<file path="src/rtl/jk_pkg.sv">
// jk_pkg: shared FSM states, mode encodings and JK excitation helper
package jk_pkg;
  typedef enum logic [1:0] {IDLE, DRIVE, CHECK} state_t;
  localparam logic MODE_HOLD = 1'b0;
  localparam logic MODE_TOGGLE = 1'b1;
  // {J,K} that moves one flop from q to d; toggle mode drives both on any change
  function automatic logic [1:0] jk_excite(input logic q, input logic d, input logic mode);
    return (q == d) ? 2'b00 : (mode == MODE_TOGGLE) ? 2'b11 : {d, ~d};
  endfunction
endpackage

</file>
<file path="src/rtl/jk_excite_gen.sv">
// jk_excite_gen: turns target Q words into one-cycle J/K pulses and verifies readback
module jk_excite_gen
  import jk_pkg::*;
#(
  parameter int W = 4,
  parameter int CNT_W = 8
) (
  input  logic             clk,
  input  logic             n_rst,
  input  logic             tgt_valid,
  output logic             tgt_ready,
  input  logic [W-1:0]     tgt_data,
  input  logic             mode,
  input  logic             err_clr,
  output logic [W-1:0]     j_out,
  output logic [W-1:0]     k_out,
  input  logic [W-1:0]     q_in,
  output logic             busy,
  output logic [CNT_W-1:0] err_cnt,
  output logic             err_flag
);
  state_t state_q;
  logic [W-1:0] q_exp_q, tgt_q, j_q, k_q, j_d, k_d;
  logic [CNT_W-1:0] cnt_q;
  logic flag_q;
  for (genvar i = 0; i < W; i++) begin : g_exc
    assign {j_d[i], k_d[i]} = jk_excite(q_exp_q[i], tgt_data[i], mode);
  end
  // handshake, one-cycle drive pulse, readback check with resync on mismatch
  always_ff @(posedge clk or negedge n_rst) begin
    if (!n_rst) begin
      state_q <= IDLE;
      q_exp_q <= '0;
      tgt_q <= '0;
      j_q <= '0;
      k_q <= '0;
      cnt_q <= '0;
      flag_q <= 1'b0;
    end else begin
      if (err_clr) begin
        cnt_q <= '0;
        flag_q <= 1'b0;
      end
      case (state_q)
        IDLE: if (tgt_valid) begin
          tgt_q <= tgt_data;
          j_q <= j_d;
          k_q <= k_d;
          state_q <= DRIVE;
        end
        DRIVE: begin
          j_q <= '0;
          k_q <= '0;
          q_exp_q <= tgt_q;
          state_q <= CHECK;
        end
        default: begin
          if (q_in != q_exp_q) begin
            cnt_q <= err_clr ? CNT_W'(1) : (&cnt_q) ? cnt_q : cnt_q + 1'b1;
            flag_q <= 1'b1;
            q_exp_q <= q_in;
          end
          state_q <= IDLE;
        end
      endcase
    end
  end
  assign tgt_ready = state_q == IDLE;
  assign busy = state_q != IDLE;
  assign j_out = j_q;
  assign k_out = k_q;
  assign err_cnt = cnt_q;
  assign err_flag = flag_q;
endmodule

</file>
<file path="config.mk">
export PLATFORM = ihp-sg13g2
export DESIGN_NAME = jk_excite_gen
export DESIGN_NICKNAME = d
export VERILOG_FILES = /design/src/rtl/jk_pkg.sv /design/src/rtl/jk_excite_gen.sv
export SDC_FILE = /design/constraint.sdc
export NUM_CORES = 1
export LEC_CHECK = 0
export ABC_AREA = 0
export BUFFER_PORTS_ARGS = -buffer_cell sg13g2_buf_4
export CORE_MARGIN = 35
export CORE_UTILIZATION = 58
export DETAILED_ROUTE_END_ITERATION = 12
export PLACE_DENSITY = 0.94
export SYNTH_ARGS = -nofsm -noshare
export SYNTH_HDL_FRONTEND = slang
export SYNTH_SLANG_ARGS = --single-unit
export TNS_END_PERCENT = 30
</file>
<file path="constraint.sdc">
create_clock -name clk -period 1.9 [get_ports clk]
set_input_delay 0 -clock clk [delete_from_list [all_inputs] [get_ports clk]]
set_output_delay 0 -clock clk [all_outputs]
set_load 0.01 [all_outputs]
</file>
==> impl_metrics.toml, run 1 <==
[outcome]
status = "completed"

[global_routing]
antenna_found_initial = 0
grt_pass1_wl_um = 7820
grt_usage_pct = 3.92
grt_max_degree = 9
overflow = 0
grt_pass1_vias = 1139

[floorplanning]
core_um2 = 3860
num_rows = 16
tapCellCount = 0
dieWidth_um = 134
num_io_pins = 32
dieArea_um2 = 18000
fp.dieH_um = 134
start_util_pct = 61.8

[clock_tree]
root_buffer = "buf_2"
clkTransAtPathRegs_ps = 80
clock_latency_ps = 200
cts_sinks = 27
cts_tree = "built"
clockBufferDepth = 2
postCtsSetupBuffers = 0
h-tree-depth = 2
numCtsBuffers = 5

[logic_synthesis]
ys_seq_area_share_pct = 55.4
yosysWarnings = 1
ys_ff_latch = 27
synth_area_leaders = "dfrbpq_1 (55%), a21oi_1 (6.1%), nor2b_1 (5.3%)"
yosysTopAreaCell = "dfrbpq_1"
synth.net_count = 151
netlist_instances = 138
ys_types = 22
avgSynthCellArea_um2 = 17.3
syn_area_um2 = 2390
synth_top_area_share_pct = 55.4

[sta]
setup_viol = 0
tns_ps = 0
grt_setup_unrepaired = "false"
fmax_mhz = 837
finalMaxSlewViolations = 0
drv_fanout = 0
finalHoldViolCount = 0
maxSlewHeadroom_pct = 83.8
period_share_pct = 62.9
fin_skew_ps = 7.04
worst_pin_slew_ps = 407
period_needed_ps = 1190

[final_layout]
nets = 202
multiInputGateArea_um2 = 967
fin_area_um2 = 3060
syn2layout_area_growth_pct = 28.4
diodes = 0
final_cell_count_no_fill = 188
regArea_um2 = 1320
n_fill_cell = 135
drive_gt1_share_pct = 20.2

[drt]
drtAntennaViolNets = 0
drtIter0Drc = 88
drc = 0
routed.top_layer = "Metal4"
wire_per_inst_um = 27.6
viasPerCell = 6.22
routed_wirelength_um = 5180
metal4_length_um = 157
wl_metal2_um = 3130
vias = 1170
drt_first_pass_iters = 4
wl_metal3_um = 1890

[power]
p_per_area_nw_per_um2 = 465
vdd_ir_drop_max_uv = 3420
p_leak_nw = 78.2

[critical_path]
worstPathCellList = "xnor2_1 > nand4_1 > buf_1 > and4_2 > nor3_1"
cpMaxStageDelayCell = "dfrbpq_1"
setup.worst_path.end_class = "flop"
required_ps = 1970
crit_type = "reg2reg"
ff2ff_setup_slack_ps = 710
worst-path-max-fanout = 8
critPathLaunchType = "flop"
slowest_delay_ps = 260
crit_arrival_ps = 1270

[placed_design]
gp_congestion = 0.494
portBuffers = 31
place_hpwl_um = 4030
place_area_um2 = 2850
dp.cells = 172

[flow_run]
cap_violations = 0

[hold_path]
hp-class = "in2reg"
## sequential cells by signal, summed over array words and instances, names as in the netlist
signal and count:
err_flag 1, k_out 4, err_cnt 8, tgt_q 4
j_out 4, q_exp_q 4, state_q 2
## metrics by stage
| stage | total power [mW] | setup WS, ps | hold slack, ps | util, % |
|---|---|---|---|---|
| final | 1.42 | 705 | 32.7 | 79.3 |
| after global placement | 1.24 | 846 | 174 | 73.8 |
| after CTS | 1.43 | 713 | 7.47 | 78.9 |
| after global routing | 1.48 | 653 | 20.6 | 79.3 |
| after floorplan | 1.11 | 990 | 97.0 | - |
| after detailed placement | 1.26 | 748 | 179 | 73.8 |
## power breakdown
| part | internal, mW | switching, mW |
|---|---|---|
| logic | 0.164 | 0.141 |
| registers | 0.901 | 0.0522 |
| clock network | 0.0547 | 0.111 |
## logic make-up after synthesis
kind of cell,Yosys count,synth area share [%]
buffers and inverters,14,4.03
DFF,27,55.4
muxes,5,3.80
xor gates and xnor gates,4,2.43
and+or+nand+nor,55,21.1
AOI/OAI and AO/OA,33,13.2
## layout make-up
cell class,count,area share (%)
Clock buffer,5,1.48
Clock inverter,1,0.178
Inverter,8,1.42
Multi-Input combinational cell,97,31.6
Sequential cell,27,43.2
Timing Repair Buffer,50,22.2
## final timing paths
kind                            start          to  cells past startpoint
min                              mode    j_out[3]                      3
max in group asynchronous       n_rst    k_out[0]                      4
max reg2reg                q_exp_q[3]  err_cnt[4]                      5
min reg2reg                  k_out[2]    k_out[2]                      2
min in group asynchronous       n_rst  err_cnt[2]                      2
max                        q_exp_q[3]  err_cnt[4]                      5
## metal layers
metal / GRT usage [%] / vias to the layer above
Metal3: 5.25 / 34
Metal2: 11.1 / 537
Metal5: 0 / -
Metal4: 0 / 0
Metal1: - / 599
## synth_stat cells
library cell / count
mux2_1: 5
nand3_1: 4
nor2_1: 1
buf_4: 1
a221oi_1: 3
a21oi_1: 16
o21ai_1: 14
or2_1: 1
xnor2_1: 4
dfrbpq_1: 27
and2_1: 5
nand4_1: 4
inv_1: 8
nor3_1: 3
nor2b_1: 14
nand2_1: 16
buf_2: 1
and4_2: 1
or3_1: 1
nand2_2: 1
and3_1: 4
buf_1: 4
## layout by cell type (no fill, tap or decap), types with 5 or more instances in the layout
cell / synthesis / layout
inv_1: 8 / 9
buf_4: 1 / 31
buf_2: 1 / 5
a21oi_1: 16 / 16
buf_1: 4 / 9
and2_1: 5 / 5
dlygate4sd3_1: 0 / 10
mux2_1: 5 / 5
dfrbpq_1: 27 / 27
nor2b_1: 14 / 14
nand2_1: 16 / 16
o21ai_1: 14 / 14
## what timing repair did
item                      CTS  global route
hold endpoints to repair    9             6
hold buffers                9             1
resized for setup           0             0
## critical path, delay by kind of cell (launching register included)
kind | cells | cell delay (ps)
buffers and inverters | 1 | 200
AND/OR/NAND/NOR | 3 | 490
flip-flops | 1 | 260
XOR/XNOR | 1 | 120
(Power assumes the default switching activity.)
==> inputs of run 2 (changes only) <==
ABC_AREA = 1   (was 0)
CORE_UTILIZATION = 54   (was 58)
PLACE_DENSITY = 0.89   (was 0.94)
clock period = 1.2 ns   (was 1.9 ns; I/O delays follow)
==> run 2 against run 1 <==
Synthesized cell count rose by 22%. Wire length rose by 4.9%. Worst hold slack got worse by 8.7 ps. Largest power group unchanged. Via count rose by 12%. Clock-buffer cell count did not move. Critical endpoint is now err_cnt[5]. Highest routed layer unchanged. Worst setup slack got worse by 650 ps.
==> impl_metrics.toml, run 2 <==
[clock_tree]
clkTransAtPathRegs_ps = 70
root_buffer = "buf_2"
clock_latency_ps = 200
cts_tree = "built"
numCtsBuffers = 5
cts_sinks = 27
h-tree-depth = 2
clockBufferDepth = 2

[logic_synthesis]
synth_compound_area_share_pct = 12.2
yosysTopAreaCell = "dfrbpq_1"
synth_comb_area_leader = "simple AND/OR/NAND/NOR gates"
synthXorXnorAreaFrac_pct = 6.42
netlist_instances = 168
synth-simple-area-share_pct = 21.2
ys.flop_type = "dfrbpq_1"
ys_types = 16
ys_seq_area_share_pct = 53.2
synth_top_area_share_pct = 53.2
ys_ff_latch = 27
synth_area_leaders = "dfrbpq_1 (53%), nand2_1 (8.2%), o21ai_1 (6.6%)"
muxShareOfSynthArea_pct = 0
yosysWarnings = 1
synth.net_count = 181
synth_commonest_cells = "inv_1 (28), nand2_1 (28), dfrbpq_1 (27), nor2_1 (19), o21ai_1 (18)"
avgSynthCellArea_um2 = 14.8
syn_area_um2 = 2490

[critical_path]
crit_arrival_ps = 1220
setup.worst_path.end_class = "flop"
crit_path_start = "q_exp_q[1]"
rr_startpoint = "q_exp_q[1]"
crit_type = "reg2reg"
required_ps = 1280
worst-path-max-fanout = 5
critPathLaunchType = "flop"

[placed_design]
dp_slack_ps = -10.1
portBuffers = 31
place_hpwl_um = 4230
dp.cells = 207
gp_congestion = 0.495

[sta]
period_needed_ps = 1140
drv_fanout = 0
fmax_mhz = 875
fin_skew_ps = 4.03
finalHoldViolCount = 0
maxSlewHeadroom_pct = 87.8
setup_slack_ps = 57.7
worst_pin_slew_ps = 305
whs_ps = 24.1
period_share_pct = 95.2
setup_viol = 0
finalMaxSlewViolations = 0

[global_routing]
grt_pass1_vias = 1283
antenna_found_initial = 0
grt_usage_pct = 3.81
grt_max_degree = 9
grt_pass1_wl_um = 8330
overflow = 0

[hold_path]
min_from = "mode"
hp-class = "in2reg"

[floorplanning]
tapCellCount = 0
num_io_pins = 32
core_um2 = 4350
num_rows = 17
dieArea_um2 = 19000
fp.dieH_um = 138
start_util_pct = 57.2
dieWidth_um = 138

[final_layout]
largest_register_ffs = 8
final_cell_count_no_fill = 223
layout_common_cells = "buf_4 (32), inv_1 (29), nand2_1 (28), dfrbpq_1 (24)"
syn2layout_area_growth_pct = 28.7
nets = 237
drive_gt1_share_pct = 20.2
final_common_cell = "buf_4"
diodes = 0

[power]
p_per_area_nw_per_um2 = 786
p_leak_nw = 95.2
vdd_ir_drop_max_uv = 6840

[flow_run]
cap_violations = 0

[drt]
wire_per_inst_um = 24.4
drtAntennaViolNets = 0
drtIter0Drc = 48
drc = 0
viasPerCell = 5.88
vias = 1312
drt_first_pass_iters = 4
routed_wirelength_um = 5440

[outcome]
status = "completed"
[run 2: cell count changes after synthesis, moves of 5 or more]
cell | previous run | this run
nand2_1 | 16 | 28
and2_1 | 5 | 0
nor2_1 | 1 | 19
mux2_1 | 5 | 0
nor2b_1 | 14 | 0
inv_1 | 8 | 28
nand2b_1 | 0 | 5
[run 2: final timing paths]
path,end,slack [ps],cells after the start
min in group asynchronous,err_cnt[2],360,2
max in group asynchronous,state_q[1],560,3
min reg2reg,k_out[2],310,2
max reg2reg,err_cnt[5],60,8
min,j_out[1],20,3
max,err_cnt[5],60,8
[run 2: power by group]
group	switching, mW	internal (mW)
logic	0.329	0.326
registers	0.102	1.50
clock network	0.174	0.0865
[run 2: final cells by class]
type	instances	area, um^2
Clock buffer	5	45.4
Inverter	28	152
Timing Repair Buffer	52	666
Clock inverter	1	5.44
Fill cell	194	1150
Sequential cell	27	1330
Multi-Input combinational cell	110	1000
[run 2: cells by family (layout without fill, tap and decap cells)]
logic type	count (synthesis)	in the layout
AND/OR/NAND/NOR	66	66
AO/OA/AOI/OAI	33	33
buffers and inverters	31	86
flip-flops	27	27
XOR/XNOR	11	11
[run 2: stage by stage]
step | utilization, % | TNS [ps] | total power [mW] | instance area (um^2)
2_1_floorplan | - | 0 | 1.92 | 2490
3_3_place_gp | 68.8 | 0 | 2.21 | 2990
3_5_place_dp | 68.8 | -10.1 | 2.25 | 2990
4_1_cts | 72.3 | 0 | 2.51 | 3150
5_1_grt | 73.6 | -38.8 | 2.64 | 3200
6_report | 73.6 | 0 | 2.51 | 3200
[run 2: repair_timing]
action | 4_1_cts | 5_1_grt
hold endpoints to repair | 9 | 0
pin swaps | 0 | 1
hold buffers | 6 | 0
gates resized for setup | 1 | 6
setup endpoints to repair | 1 | 9
setup buffers | 0 | 4
cloned | 0 | 0
[run 2: worst max-delay path, cell delays in order (launching register included)]
cell      delay [ps]
dfrbpq_2         240
xor2_1           120
nor2_1            50
nand2_1           40
nand4_1          170
buf_2            150
nor3_2           100
nor2_1            60
nor3_1           100
[run 2: per-layer routing]
metal	global-route usage, %	vias up	wire [um]
Metal5	0	-	0
Metal4	0	0	280
Metal3	6.01	54	2310
Metal2	9.61	594	2850
Metal1	-	664	-
==> inputs of run 3 (changes only) <==
CELL_PAD_IN_SITES_DETAIL_PLACEMENT = 0   (was default)
CELL_PAD_IN_SITES_GLOBAL_PLACEMENT = 1   (was default)
CORE_UTILIZATION = 42   (was 54)
SLEW_MARGIN = 25   (was default)
==> run 3 against run 2 <==
Die area rose by 14%. Wire length fell by 7.6%. Largest power group unchanged. Sequential power barely moved. Critical path type unchanged. Global-route usage fell by 0.65 points. Worst hold slack got worse by 9.7 ps.
==> impl_metrics.toml, run 3 (synthesis gave the netlist of run 2 again) <==
[power]
p_leak_nw = 166
vdd_ir_drop_max_uv = 4260
p_per_area_nw_per_um2 = 806

[clock_tree]
root_buffer = "buf_4"
cts_sinks = 27
cts_tree = "built"
clkTransAtPathRegs_ps = 50
h-tree-depth = 2
numCtsBuffers = 5
clockBufferDepth = 2
clock_latency_ps = 190

[floorplanning]
fp.dieH_um = 147
start_util_pct = 45.1
tapCellCount = 0
core_um2 = 5520
num_io_pins = 32
dieWidth_um = 147
dieArea_um2 = 21600
num_rows = 19

[critical_path]
slowest_delay_ps = 230
rr_endpoint = "err_cnt[5]"
ff2ff_setup_slack_ps = 120
worst-path-max-fanout = 5
rr_startpoint = "q_exp_q[1]"
path_depth = 8
critPathLaunchType = "flop"
crit_path_start = "q_exp_q[1]"
critPathBufInv = 1
cpMaxStageDelayCell = "dfrbpq_2"
crit_type = "reg2reg"
setup.worst_path.end_class = "flop"
worst-r2r-cell-count = 8
crit_family = "simple AND/OR/NAND/NOR gates"
required_ps = 1270
cp-endpoint = "err_cnt[5]"
crit_arrival_ps = 1150
worstPathCellList = "xor2_1 > nor2_1 > nand2_1 > nand4_1 > buf_1 > nor3_1 > nor2_1 > nor3_1"

[drt]
vias = 1213
wl_metal2_um = 2500
drc = 0
drtIter0Drc = 40
routed_wirelength_um = 5030
drtAntennaViolNets = 0
metal4_length_um = 81
viasPerCell = 5.51
wire_per_inst_um = 22.8
wl_metal3_um = 2450
drt_first_pass_iters = 4

[sta]
finalMaxSlewViolations = 0
setup_viol = 0
fin_skew_ps = 1.53
finalHoldViolCount = 0
period_share_pct = 90.2
drv_fanout = 0
maxSlewHeadroom_pct = 90.6
grt_setup_unrepaired = "true"
fmax_mhz = 924
whs_ps = 14.4
worst_pin_slew_ps = 235
tns_ps = 0
period_needed_ps = 1080

[outcome]
status = "completed"

[global_routing]
overflow = 0
grt_usage_pct = 3.16
grt_max_degree = 9
grt_pass1_vias = 1231
antenna_found_initial = 0
grt_pass1_wl_um = 7620

[placed_design]
place_hpwl_um = 4170
portBuffers = 31
gp_congestion = 0.500

[final_layout]
final_common_cell = "buf_4"
largest_register_ffs = 8
layout_common_cells = "buf_4 (36), inv_1 (29), nand2_1 (28), dfrbpq_1 (25)"
syn2layout_area_growth_pct = 28.2
diodes = 0
nets = 234
drive_gt1_share_pct = 18.6

[flow_run]
cap_violations = 0

[hold_path]
hp-class = "in2async"
run 3: how the worst min path moves through the flow:
stage,from,end,slack [ps],cells past startpoint
2_1_floorplan,err_clr,err_cnt[7],50,1
3_3_place_gp,err_clr,err_cnt[7],150,2
3_5_place_dp,err_clr,err_cnt[7],150,2
4_1_cts,n_rst,err_cnt[7],10,1
5_1_grt,n_rst,err_cnt[7],7,1
6_report,n_rst,q_exp_q[1],10,1
run 3: power by group:
group / internal (mW) / switching [mW]
Combinational: 0.319 / 0.307
Sequential: 1.50 / 0.0984
Clock: 0.157 / 0.185
run 3: final cells by class:
class / count / area, um^2
inverters: 28 / 152
clock inverters: 1 / 5.44
repair buffers: 49 / 637
fillers: 305 / 2330
multi-input cells: 110 / 992
flip-flops and latches: 27 / 1330
clock buffers: 5 / 72.6
run 3: timing repair:
item,CTS,global route
hold buffers,6,0
endpoints found under the setup margin,0,7
resized for setup,0,4
hold endpoints to repair,7,0
setup buffers,0,0
run 3: per-layer routing:
| layer | track usage (%) | part of all wire, % |
|---|---|---|
| Metal2 | 7.05 | 50 |
| Metal3 | 5.70 | 49 |
| Metal4 | 0 | 1.6 |
| Metal5 | 0 | 0 |
run 3: stage by stage:
| stage | instance area [um^2] | setup slack (ps) | power [mW] | cells | util (%) |
|---|---|---|---|---|---|
| after floorplan | 2490 | 110 | 1.92 | 168 | - |
| after global placement | 3000 | 53.7 | 2.22 | 208 | 54.4 |
| after detailed placement | 3000 | 21.5 | 2.23 | 208 | 54.4 |
| after CTS | 3180 | 3.28 | 2.58 | 220 | 57.6 |
| after global routing | 3190 | -1.05 | 2.69 | 220 | 57.8 |
| final | 3190 | 118 | 2.57 | 220 | 57.8 |
